[src/rtl/mage_pkg.sv]
// Shared defaults and width helpers for the HWLP reorder pipeline and its lanes.
package mage_pkg;

  localparam int N_AGE_D    = 8;
  localparam int RF_DEPTH_D = 8;
  localparam int N_LP_D     = 3;
  localparam int N_IVS_D    = 4;
  localparam int NBIT_IV_D  = 16;
  localparam int CNT_W_D    = 16;

  // An IV-constraint select equal to the loop count means "unconstrained".
  localparam int CSTR_NONE_D = N_LP_D;

  // Width of an RF-entry index; never below one bit so ports stay legal.
  function automatic int sel_w(input int rf_depth);
    return (rf_depth > 1) ? $clog2(rf_depth) : 1;
  endfunction

  // Width of an IV-constraint select (0..N_LP inclusive).
  function automatic int csel_w(input int n_lp);
    return (n_lp > 0) ? $clog2(n_lp + 1) : 1;
  endfunction

endpackage

[src/rtl/hwlp_rou_pipe_if.sv]
// Bus bundle between the HWLP register file / kernel control and the reorder pipeline.
interface hwlp_rou_pipe_if
  import mage_pkg::*;
#(
    parameter int N_AGE    = N_AGE_D,
    parameter int RF_DEPTH = RF_DEPTH_D,
    parameter int N_LP     = N_LP_D,
    parameter int N_IVS    = N_IVS_D,
    parameter int NBIT_IV  = NBIT_IV_D,
    parameter int CNT_W    = CNT_W_D
);
    localparam int SEL_W  = sel_w(RF_DEPTH);
    localparam int CSEL_W = csel_w(N_LP);

    // There is no per-AGE ready: stream_valid_o qualifies a beat, and the only
    // back-pressure is the global stall_i, which freezes every output and counter.
    logic                                          clear_i;
    logic                                          stall_i;
    logic [N_AGE-1:0]                              age_active_i;
    logic [N_AGE-1:0][SEL_W-1:0]                   hwlp_sel_i;
    logic [RF_DEPTH-1:0][N_LP-1:0][NBIT_IV-1:0]    hwlp_rf_i;
    logic [RF_DEPTH-1:0]                           hwlp_valid_i;
    logic [RF_DEPTH-1:0]                           end_lp_i;
    logic [RF_DEPTH-1:0][N_LP-1:0]                 hwlp_end_cond_i;
    logic [N_AGE-1:0][CSEL_W-1:0]                  iv_cstr_sel_i;
    logic [N_AGE-1:0][NBIT_IV-1:0]                 iv_cstr_val_i;
    logic [N_AGE-1:0]                              acc_store_i;
    logic [N_AGE-1:0][SEL_W-1:0]                   acc_lag_i;

    logic [N_AGE-1:0]                              stream_valid_o;
    logic [N_AGE-1:0]                              end_lp_o;
    logic [N_AGE-1:0]                              pea_acc_reset_o;
    logic [N_AGE-1:0][N_IVS-1:0][NBIT_IV-1:0]      hwlp_rou_o;
    logic [N_AGE-1:0][CNT_W-1:0]                   valid_cnt_o;

    modport master (
        output clear_i, stall_i, age_active_i, hwlp_sel_i, hwlp_rf_i, hwlp_valid_i,
               end_lp_i, hwlp_end_cond_i, iv_cstr_sel_i, iv_cstr_val_i, acc_store_i,
               acc_lag_i,
        input  stream_valid_o, end_lp_o, pea_acc_reset_o, hwlp_rou_o, valid_cnt_o
    );

    modport slave (
        input  clear_i, stall_i, age_active_i, hwlp_sel_i, hwlp_rf_i, hwlp_valid_i,
               end_lp_i, hwlp_end_cond_i, iv_cstr_sel_i, iv_cstr_val_i, acc_store_i,
               acc_lag_i,
        output stream_valid_o, end_lp_o, pea_acc_reset_o, hwlp_rou_o, valid_cnt_o
    );

endinterface

[src/rtl/hwlp_rou_lane.sv]
// One AGE lane: entry selection, IV constraint, accumulation-reset derivation,
// plus the lane's accumulation-init flag and saturating valid-beat counter.
module hwlp_rou_lane
  import mage_pkg::*;
#(
    parameter int RF_DEPTH = RF_DEPTH_D,
    parameter int N_LP     = N_LP_D,
    parameter int N_IVS    = N_IVS_D,
    parameter int NBIT_IV  = NBIT_IV_D,
    parameter int CNT_W    = CNT_W_D,
    localparam int SEL_W   = sel_w(RF_DEPTH),
    localparam int CSEL_W  = csel_w(N_LP)
) (
    input  logic                                       clk_i,
    input  logic                                       rst_n_i,
    input  logic                                       i_clear,
    input  logic                                       i_load,
    input  logic                                       i_active,
    input  logic [SEL_W-1:0]                           i_sel,
    input  logic [RF_DEPTH-1:0][N_LP-1:0][NBIT_IV-1:0] i_rf,
    input  logic [RF_DEPTH-1:0]                        i_valid,
    input  logic [RF_DEPTH-1:0]                        i_end_lp,
    input  logic [RF_DEPTH-1:0][N_LP-1:0]              i_end_cond,
    input  logic [CSEL_W-1:0]                          i_cstr_sel,
    input  logic [NBIT_IV-1:0]                         i_cstr_val,
    input  logic                                       i_acc_store,
    input  logic [SEL_W-1:0]                           i_acc_lag,
    output logic                                       o_sv,
    output logic                                       o_end,
    output logic                                       o_ar,
    output logic [N_IVS-1:0][NBIT_IV-1:0]              o_ivs,
    output logic [CNT_W-1:0]                           o_cnt
);
    logic [SEL_W-1:0]            w_p;
    logic [N_LP:0][NBIT_IV-1:0]  w_ext;
    logic [N_LP-1:0]             w_mask;
    logic                        w_constrained;
    logic                        w_hit;
    logic                        w_lo_zero;
    logic                        w_lag_zero;
    logic                        w_cv;
    logic                        w_ar_raw;

    logic                        r_init_done;
    logic [CNT_W-1:0]            r_cnt;

    always_comb begin
        // Modular subtraction in SEL_W bits gives the wrap-around lag entry.
        w_p           = i_sel - i_acc_lag;
        w_ext         = '0;
        w_mask        = '0;
        w_hit         = 1'b0;
        w_lo_zero     = 1'b1;
        w_lag_zero    = 1'b0;
        w_constrained = (i_cstr_sel < CSEL_W'(N_LP));
        for (int j = 0; j < N_LP; j++) begin
            w_ext[j] = i_rf[i_sel][j];
            if (CSEL_W'(j) < i_cstr_sel) begin
                w_mask[j] = 1'b1;
                if (i_rf[i_sel][j] != '0) w_lo_zero = 1'b0;
            end
            if (CSEL_W'(j) == i_cstr_sel) begin
                w_hit      = (i_rf[i_sel][j] == i_cstr_val);
                w_lag_zero = (i_rf[w_p][j] == '0);
            end
        end
        w_cv = w_constrained ? (w_hit & w_lo_zero) : 1'b1;

        if (!i_acc_store) begin
            w_ar_raw = 1'b0;
        end else if (!r_init_done) begin
            w_ar_raw = i_valid[w_p];
        end else begin
            w_ar_raw = w_constrained & w_lag_zero & ((i_end_cond[w_p] & w_mask) == w_mask);
        end

        o_sv  = i_active & i_valid[i_sel] & w_cv;
        o_end = i_active & i_end_lp[i_sel];
        o_ar  = i_active & w_ar_raw;
        o_ivs = '0;
        for (int j = 0; j < N_IVS; j++) begin
            o_ivs[j] = i_active ? w_ext[j] : '0;
        end
    end

    always_ff @(posedge clk_i or negedge rst_n_i) begin
        if (!rst_n_i) begin
            r_init_done <= 1'b0;
            r_cnt       <= '0;
        end else if (i_clear) begin
            r_init_done <= 1'b0;
            r_cnt       <= '0;
        end else if (i_load) begin
            if (o_ar) r_init_done <= 1'b1;
            if (o_sv && (r_cnt != '1)) r_cnt <= r_cnt + 1'b1;
        end
    end

    assign o_cnt = r_cnt;

endmodule

[src/rtl/hwlp_rou_pipe.sv]
// Pipelined HWLP reorder unit: N_AGE lanes feeding one registered output stage
// with global stall and synchronous clear (clear wins over stall).
module hwlp_rou_pipe
  import mage_pkg::*;
#(
    parameter int N_AGE    = N_AGE_D,
    parameter int RF_DEPTH = RF_DEPTH_D,
    parameter int N_LP     = N_LP_D,
    parameter int N_IVS    = N_IVS_D,
    parameter int NBIT_IV  = NBIT_IV_D,
    parameter int CNT_W    = CNT_W_D
) (
    input  logic           clk_i,
    input  logic           rst_n_i,
    hwlp_rou_pipe_if.slave bus
);
    logic                                     w_load;
    logic [N_AGE-1:0]                         w_sv;
    logic [N_AGE-1:0]                         w_end;
    logic [N_AGE-1:0]                         w_ar;
    logic [N_AGE-1:0][N_IVS-1:0][NBIT_IV-1:0] w_ivs;
    logic [N_AGE-1:0][CNT_W-1:0]              w_cnt;

    logic [N_AGE-1:0]                         r_sv;
    logic [N_AGE-1:0]                         r_end;
    logic [N_AGE-1:0]                         r_ar;
    logic [N_AGE-1:0][N_IVS-1:0][NBIT_IV-1:0] r_ivs;

    assign w_load = ~bus.stall_i & ~bus.clear_i;

    for (genvar g = 0; g < N_AGE; g++) begin : g_lane
        hwlp_rou_lane #(
            .RF_DEPTH (RF_DEPTH),
            .N_LP     (N_LP),
            .N_IVS    (N_IVS),
            .NBIT_IV  (NBIT_IV),
            .CNT_W    (CNT_W)
        ) u_lane (
            .clk_i       (clk_i),
            .rst_n_i     (rst_n_i),
            .i_clear     (bus.clear_i),
            .i_load      (w_load),
            .i_active    (bus.age_active_i[g]),
            .i_sel       (bus.hwlp_sel_i[g]),
            .i_rf        (bus.hwlp_rf_i),
            .i_valid     (bus.hwlp_valid_i),
            .i_end_lp    (bus.end_lp_i),
            .i_end_cond  (bus.hwlp_end_cond_i),
            .i_cstr_sel  (bus.iv_cstr_sel_i[g]),
            .i_cstr_val  (bus.iv_cstr_val_i[g]),
            .i_acc_store (bus.acc_store_i[g]),
            .i_acc_lag   (bus.acc_lag_i[g]),
            .o_sv        (w_sv[g]),
            .o_end       (w_end[g]),
            .o_ar        (w_ar[g]),
            .o_ivs       (w_ivs[g]),
            .o_cnt       (w_cnt[g])
        );
    end

    always_ff @(posedge clk_i or negedge rst_n_i) begin
        if (!rst_n_i) begin
            r_sv  <= '0;
            r_end <= '0;
            r_ar  <= '0;
            r_ivs <= '0;
        end else if (bus.clear_i) begin
            r_sv  <= '0;
            r_end <= '0;
            r_ar  <= '0;
            r_ivs <= '0;
        end else if (!bus.stall_i) begin
            r_sv  <= w_sv;
            r_end <= w_end;
            r_ar  <= w_ar;
            r_ivs <= w_ivs;
        end
    end

    assign bus.stream_valid_o  = r_sv;
    assign bus.end_lp_o        = r_end;
    assign bus.pea_acc_reset_o = r_ar;
    assign bus.hwlp_rou_o      = r_ivs;
    assign bus.valid_cnt_o     = w_cnt;

endmodule

[src/flat_wrapper.sv]
// flat-port wrapper written by rule: the top's interface ports become plain ports
module hwlp_rou_pipe_flat import mage_pkg::*;
#(
    parameter int N_AGE    = N_AGE_D,
    parameter int RF_DEPTH = RF_DEPTH_D,
    parameter int N_LP     = N_LP_D,
    parameter int N_IVS    = N_IVS_D,
    parameter int NBIT_IV  = NBIT_IV_D,
    parameter int CNT_W    = CNT_W_D
)
  (clk_i, rst_n_i, bus_clear_i, bus_stall_i, bus_age_active_i, bus_hwlp_sel_i, bus_hwlp_rf_i, bus_hwlp_valid_i, bus_end_lp_i, bus_hwlp_end_cond_i, bus_iv_cstr_sel_i, bus_iv_cstr_val_i, bus_acc_store_i, bus_acc_lag_i, bus_stream_valid_o, bus_end_lp_o, bus_pea_acc_reset_o, bus_hwlp_rou_o, bus_valid_cnt_o);
  hwlp_rou_pipe_if #(.N_AGE(N_AGE), .RF_DEPTH(RF_DEPTH), .N_LP(N_LP), .N_IVS(N_IVS), .NBIT_IV(NBIT_IV), .CNT_W(CNT_W)) bus_i ();
  input  logic clk_i;
  input  logic rst_n_i;
  input wire logic [$bits(bus_i.clear_i)-1:0] bus_clear_i;
  input wire logic [$bits(bus_i.stall_i)-1:0] bus_stall_i;
  input wire logic [$bits(bus_i.age_active_i)-1:0] bus_age_active_i;
  input wire logic [$bits(bus_i.hwlp_sel_i)-1:0] bus_hwlp_sel_i;
  input wire logic [$bits(bus_i.hwlp_rf_i)-1:0] bus_hwlp_rf_i;
  input wire logic [$bits(bus_i.hwlp_valid_i)-1:0] bus_hwlp_valid_i;
  input wire logic [$bits(bus_i.end_lp_i)-1:0] bus_end_lp_i;
  input wire logic [$bits(bus_i.hwlp_end_cond_i)-1:0] bus_hwlp_end_cond_i;
  input wire logic [$bits(bus_i.iv_cstr_sel_i)-1:0] bus_iv_cstr_sel_i;
  input wire logic [$bits(bus_i.iv_cstr_val_i)-1:0] bus_iv_cstr_val_i;
  input wire logic [$bits(bus_i.acc_store_i)-1:0] bus_acc_store_i;
  input wire logic [$bits(bus_i.acc_lag_i)-1:0] bus_acc_lag_i;
  output wire logic [$bits(bus_i.stream_valid_o)-1:0] bus_stream_valid_o;
  output wire logic [$bits(bus_i.end_lp_o)-1:0] bus_end_lp_o;
  output wire logic [$bits(bus_i.pea_acc_reset_o)-1:0] bus_pea_acc_reset_o;
  output wire logic [$bits(bus_i.hwlp_rou_o)-1:0] bus_hwlp_rou_o;
  output wire logic [$bits(bus_i.valid_cnt_o)-1:0] bus_valid_cnt_o;
  assign bus_i.clear_i = bus_clear_i;
  assign bus_i.stall_i = bus_stall_i;
  assign bus_i.age_active_i = bus_age_active_i;
  assign bus_i.hwlp_sel_i = bus_hwlp_sel_i;
  assign bus_i.hwlp_rf_i = bus_hwlp_rf_i;
  assign bus_i.hwlp_valid_i = bus_hwlp_valid_i;
  assign bus_i.end_lp_i = bus_end_lp_i;
  assign bus_i.hwlp_end_cond_i = bus_hwlp_end_cond_i;
  assign bus_i.iv_cstr_sel_i = bus_iv_cstr_sel_i;
  assign bus_i.iv_cstr_val_i = bus_iv_cstr_val_i;
  assign bus_i.acc_store_i = bus_acc_store_i;
  assign bus_i.acc_lag_i = bus_acc_lag_i;
  assign bus_stream_valid_o = bus_i.stream_valid_o;
  assign bus_end_lp_o = bus_i.end_lp_o;
  assign bus_pea_acc_reset_o = bus_i.pea_acc_reset_o;
  assign bus_hwlp_rou_o = bus_i.hwlp_rou_o;
  assign bus_valid_cnt_o = bus_i.valid_cnt_o;
  hwlp_rou_pipe #(.N_AGE(N_AGE), .RF_DEPTH(RF_DEPTH), .N_LP(N_LP), .N_IVS(N_IVS), .NBIT_IV(NBIT_IV), .CNT_W(CNT_W)) u_core (.clk_i(clk_i), .rst_n_i(rst_n_i), .bus(bus_i));
endmodule
[config.mk]
export PLATFORM = ihp-sg13g2
export DESIGN_NAME = hwlp_rou_pipe_flat
export DESIGN_NICKNAME = d
export VERILOG_FILES = /design/src/rtl/mage_pkg.sv /design/src/rtl/hwlp_rou_pipe_if.sv /design/src/rtl/hwlp_rou_lane.sv /design/src/rtl/hwlp_rou_pipe.sv /design/src/flat_wrapper.sv
export SDC_FILE = /design/constraint.sdc
export NUM_CORES = 2
export LEC_CHECK = 0
export BUFFER_PORTS_ARGS = -buffer_cell sg13g2_buf_2
export CAP_MARGIN = 20
export CORE_MARGIN = 30
export CORE_UTILIZATION = 35
export CTS_CLUSTER_DIAMETER = 200
export DETAILED_ROUTE_END_ITERATION = 10
export GPL_ROUTABILITY_DRIVEN = 0
export PLACE_DENSITY_LB_ADDON = 0.08
export SLEW_MARGIN = 20
export SYNTH_ARGS = -nofsm -noshare
export SYNTH_HDL_FRONTEND = slang
export SYNTH_SLANG_ARGS = --single-unit
export TNS_END_PERCENT = 30
[constraint.sdc]
create_clock -name clk_i -period 5 [get_ports clk_i]
set_clock_uncertainty 0.1 [all_clocks]
set_input_delay 0.5 -clock clk_i [delete_from_list [all_inputs] [get_ports clk_i]]
set_output_delay 0.5 -clock clk_i [all_outputs]
set_load 0.02 [all_outputs]
==> summary.md <==
| Metric | Value |
|---|---|
| Cell area after layout | `125000 sq um` |
| Tapcells | `0` |
| Max-fanout violation count | `2` |
| Status | `finished, violations left` |
| Post-synthesis cell type count | `41` |
| Fin crit period | `3900 ps` |
| Lkg Pwr | `13500 nW` |
| Chip width | `637 um` |
| VDD IR max | `6.01 mV` |
| Die area | `406000 sq um` |
| Crit path kind | `in -> reg` |
| Yosys top cell area share | `23.9%` |
| Arr. time, crit path | `4060 ps` |
| Final period utilization | `78.1%` |
| Most frequent cells in the layout | `buf_2 (1205), buf_1 (1083), mux2_1 (777)` |
| Root buf cell | `buf_16` |
| Post-synthesis instance area | `116000 sq um` |
| I/O pin count | `1300` |
| Initial antenna violation count | `26` |
| Synthesized instance count | `6572` |
| CTS tree | `done` |
| Total Negative Setup Slacks | `0 ps` |
| Total CTS buffers | `86` |
| Violated checks | `fanout limit` |
| CP startpoint kind | `primary input` |
| Layout cell share with drive strength beyond 1 | `18.1%` |
| First-pass GRT wire length | `744000 um` |
| Worst Hold Class | `reg -> reg` |
| Most common cell after layout, fill and taps aside | `buf_2` |
| DP HPWL | `509000 um` |
| Peak fanout along the critical path | `8` |
| Synth area leader | `mux4_1` |
| Max_slew headroom | `34.0%` |
| Register area share after synthesis | `22.9%` |
| Worst-Skew Late Latency | `390 ps` |
| Setup WS post-layout | `1100 ps` |
| Final setup viols | `0` |
| Measured slew at the worst slew-check pin | `1660 ps` |
| Wirelength per Cell | `76.6 um` |
| CTS clock-pin slew for the worst setup and hold paths | `20 ps` |
| Placed Instance Area | `120000 sq um` |
| RSZ-0062 raised after global routing | `no` |
| H-tree Lvls | `4` |
| Hold buffers post-CTS | `2` |
| Routed WL | `593000 um` |
| Initial DRC Count | `7841` |
| Mean Syn Cell Area | `17.7 sq um` |
| Initial Util | `35.2%` |
| Synth warnings | `1` |
| Final Hold Viols | `0` |
| Layout net count | `8366` |
| Postcts setup bufs | `0` |
| Grt ovf | `0` |
| Die height | `637 um` |
| Post-cts sizing count | `0` |
| Area grow syn2layout | `6.91%` |
| Pins Over Slew Limit | `0` |
| Yosys reg bits | `544` |
| Via Count | `64800` |
| Critical path required time | `5160 ps` |
| Vias in the first global route | `61400` |
| Gr usage total | `18.0%` |
| PortBufs | `1171` |
| Max cap viols | `0` |
| Critical Path Sink Type | `register` |
| Largest net degree at the start of global routing | `17` |
| Dpl ws | `765 ps` |
| Number of routed nets with antenna violations | `0` |
| Pwr dens | `122 nW/um^2` |
| First drt pass iteration count | `7` |
| Top cells by area, synth | `mux4_1 (24%), dfrbpq_1 (23%), mux2_1 (12%), xnor2_1 (4.1%), a22oi_1 (4.0%)` |
| Post-route DRC | `0` |
| Via density | `8.36` |
| Fmax | `0.256 GHz` |
| Clock Sinks | `544` |
| Final Util | `37.6%` |
| Core box area | `331000 sq um` |
| Clock buffer depth | `3` |
| Num rows | `152` |
-- report_power, final --
part	switching [mW]	internal (mW)	total (mW)
Combinational	2.76	1.82	4.58
Sequential	0.0867	6.10	6.19
Clock	1.55	2.83	4.40
-- area by class of cell --
type	count	area [sq um]
sequential	544	26600
inverter	484	2640
clock buffer	98	4420
antenna	5	27.2
multi-input combinational	4190	70900
tie	128	929
fill	21300	207000
timing repair buffer	2296	18900
clock inverter	2	16.3
-- cells in the mapped netlist --
cell      number
nand3b_1      15
nand2_1      133
a221oi_1      32
or4_1         16
tielo          1
buf_4        123
a21o_1        31
or2_1         16
nand2_2        1
nor4_1       185
buf_1        520
mux4_1       730
a21oi_1      135
o21ai_1      194
a21oi_2       14
and3_2         6
inv_2          1
a22oi_1      425
nor3_1       127
nor3_2        12
nor4_2        32
and2_1        39
buf_2        484
dfrbpq_1     544
buf_8        181
and4_1        38
nor2b_1       91
nor2b_2        3
nand4_1      129
mux2_1       777
xnor2_1      330
xor2_1       114
nor2_1       266
buf_16        45
or3_1         56
nand3_1      105
nand2b_1     106
inv_1        483
and3_1         6
nor2_2        12
mux2_2        14
-- flip-flops by register name, indices dropped and copies added, names as in the netlist --
signal                            flops
u_core.bus.end_lp_o                   8
u_core.bus.hwlp_rou_o               384
u_core.bus.pea_acc_reset_o            8
u_core.bus.stream_valid_o             8
u_core.g_lane.u_lane.o_cnt          128
u_core.g_lane.u_lane.r_init_done      8
-- metrics by stage --
stage               power (mW)  hold slack [ps]  std cells
finish                    15.2              181       7747
global route              15.5             21.7       7742
CTS                       15.0             7.13       7742
detailed placement        10.7              176       7640
global placement          10.7              178       7640
floorplan                 9.15              179       6699
-- metal layers --
layer   GRT usage, %  wire [um]
Metal2          40.3     261000
Metal3          28.3     256000
Metal5          1.15      13100
Metal4          3.44      62700
-- kinds of logic (layout without fill, tap and decap cells) --
family / count (synthesis) / count (layout) / synth area share (%)
buffers and inverters: 1837 / 2880 / 16.2
flip-flops: 544 / 544 / 22.9
XOR/XNOR: 444 / 444 / 5.53
other: 1 / 133 / 0.00623
multiplexers: 1521 / 1521 / 36.2
AO/OA/AOI/OAI: 831 / 831 / 7.43
AND/OR/NAND/NOR: 1394 / 1394 / 11.7
-- critical path: stages --
cell	delay, ps
buf_2	160
buf_2	200
buf_1	220
buf_1	290
mux2_1	230
mux4_1	350
xnor2_1	150
nand4_1	140
nor4_1	160
a22oi_1	300
o21ai_1	300
buf_1	210
nand3_1	260
buf_2	200
buf_1	150
or3_1	160
a21oi_2	70
-- path summary, 6_finish.rpt --
path	startpoint	slack, ps	cells after the start	to
worst max-delay path	bus_hwlp_sel_i[7]	1100	17	u_core.g_lane[2].u_lane.o_cnt[3]
worst min-delay path	u_core.bus.hwlp_rou_o[206]	180	2	u_core.bus.hwlp_rou_o[206]
worst max register to register	u_core.g_lane[6].u_lane.o_cnt[0]	2500	12	u_core.g_lane[6].u_lane.o_cnt[1]
worst min register to register	u_core.bus.hwlp_rou_o[206]	180	2	u_core.bus.hwlp_rou_o[206]
max in group asynchronous	rst_n_i	2930	6	u_core.bus.hwlp_rou_o[17]
min in group asynchronous	rst_n_i	730	2	u_core.bus.hwlp_rou_o[350]
Power figures use the tool's default switching activity.
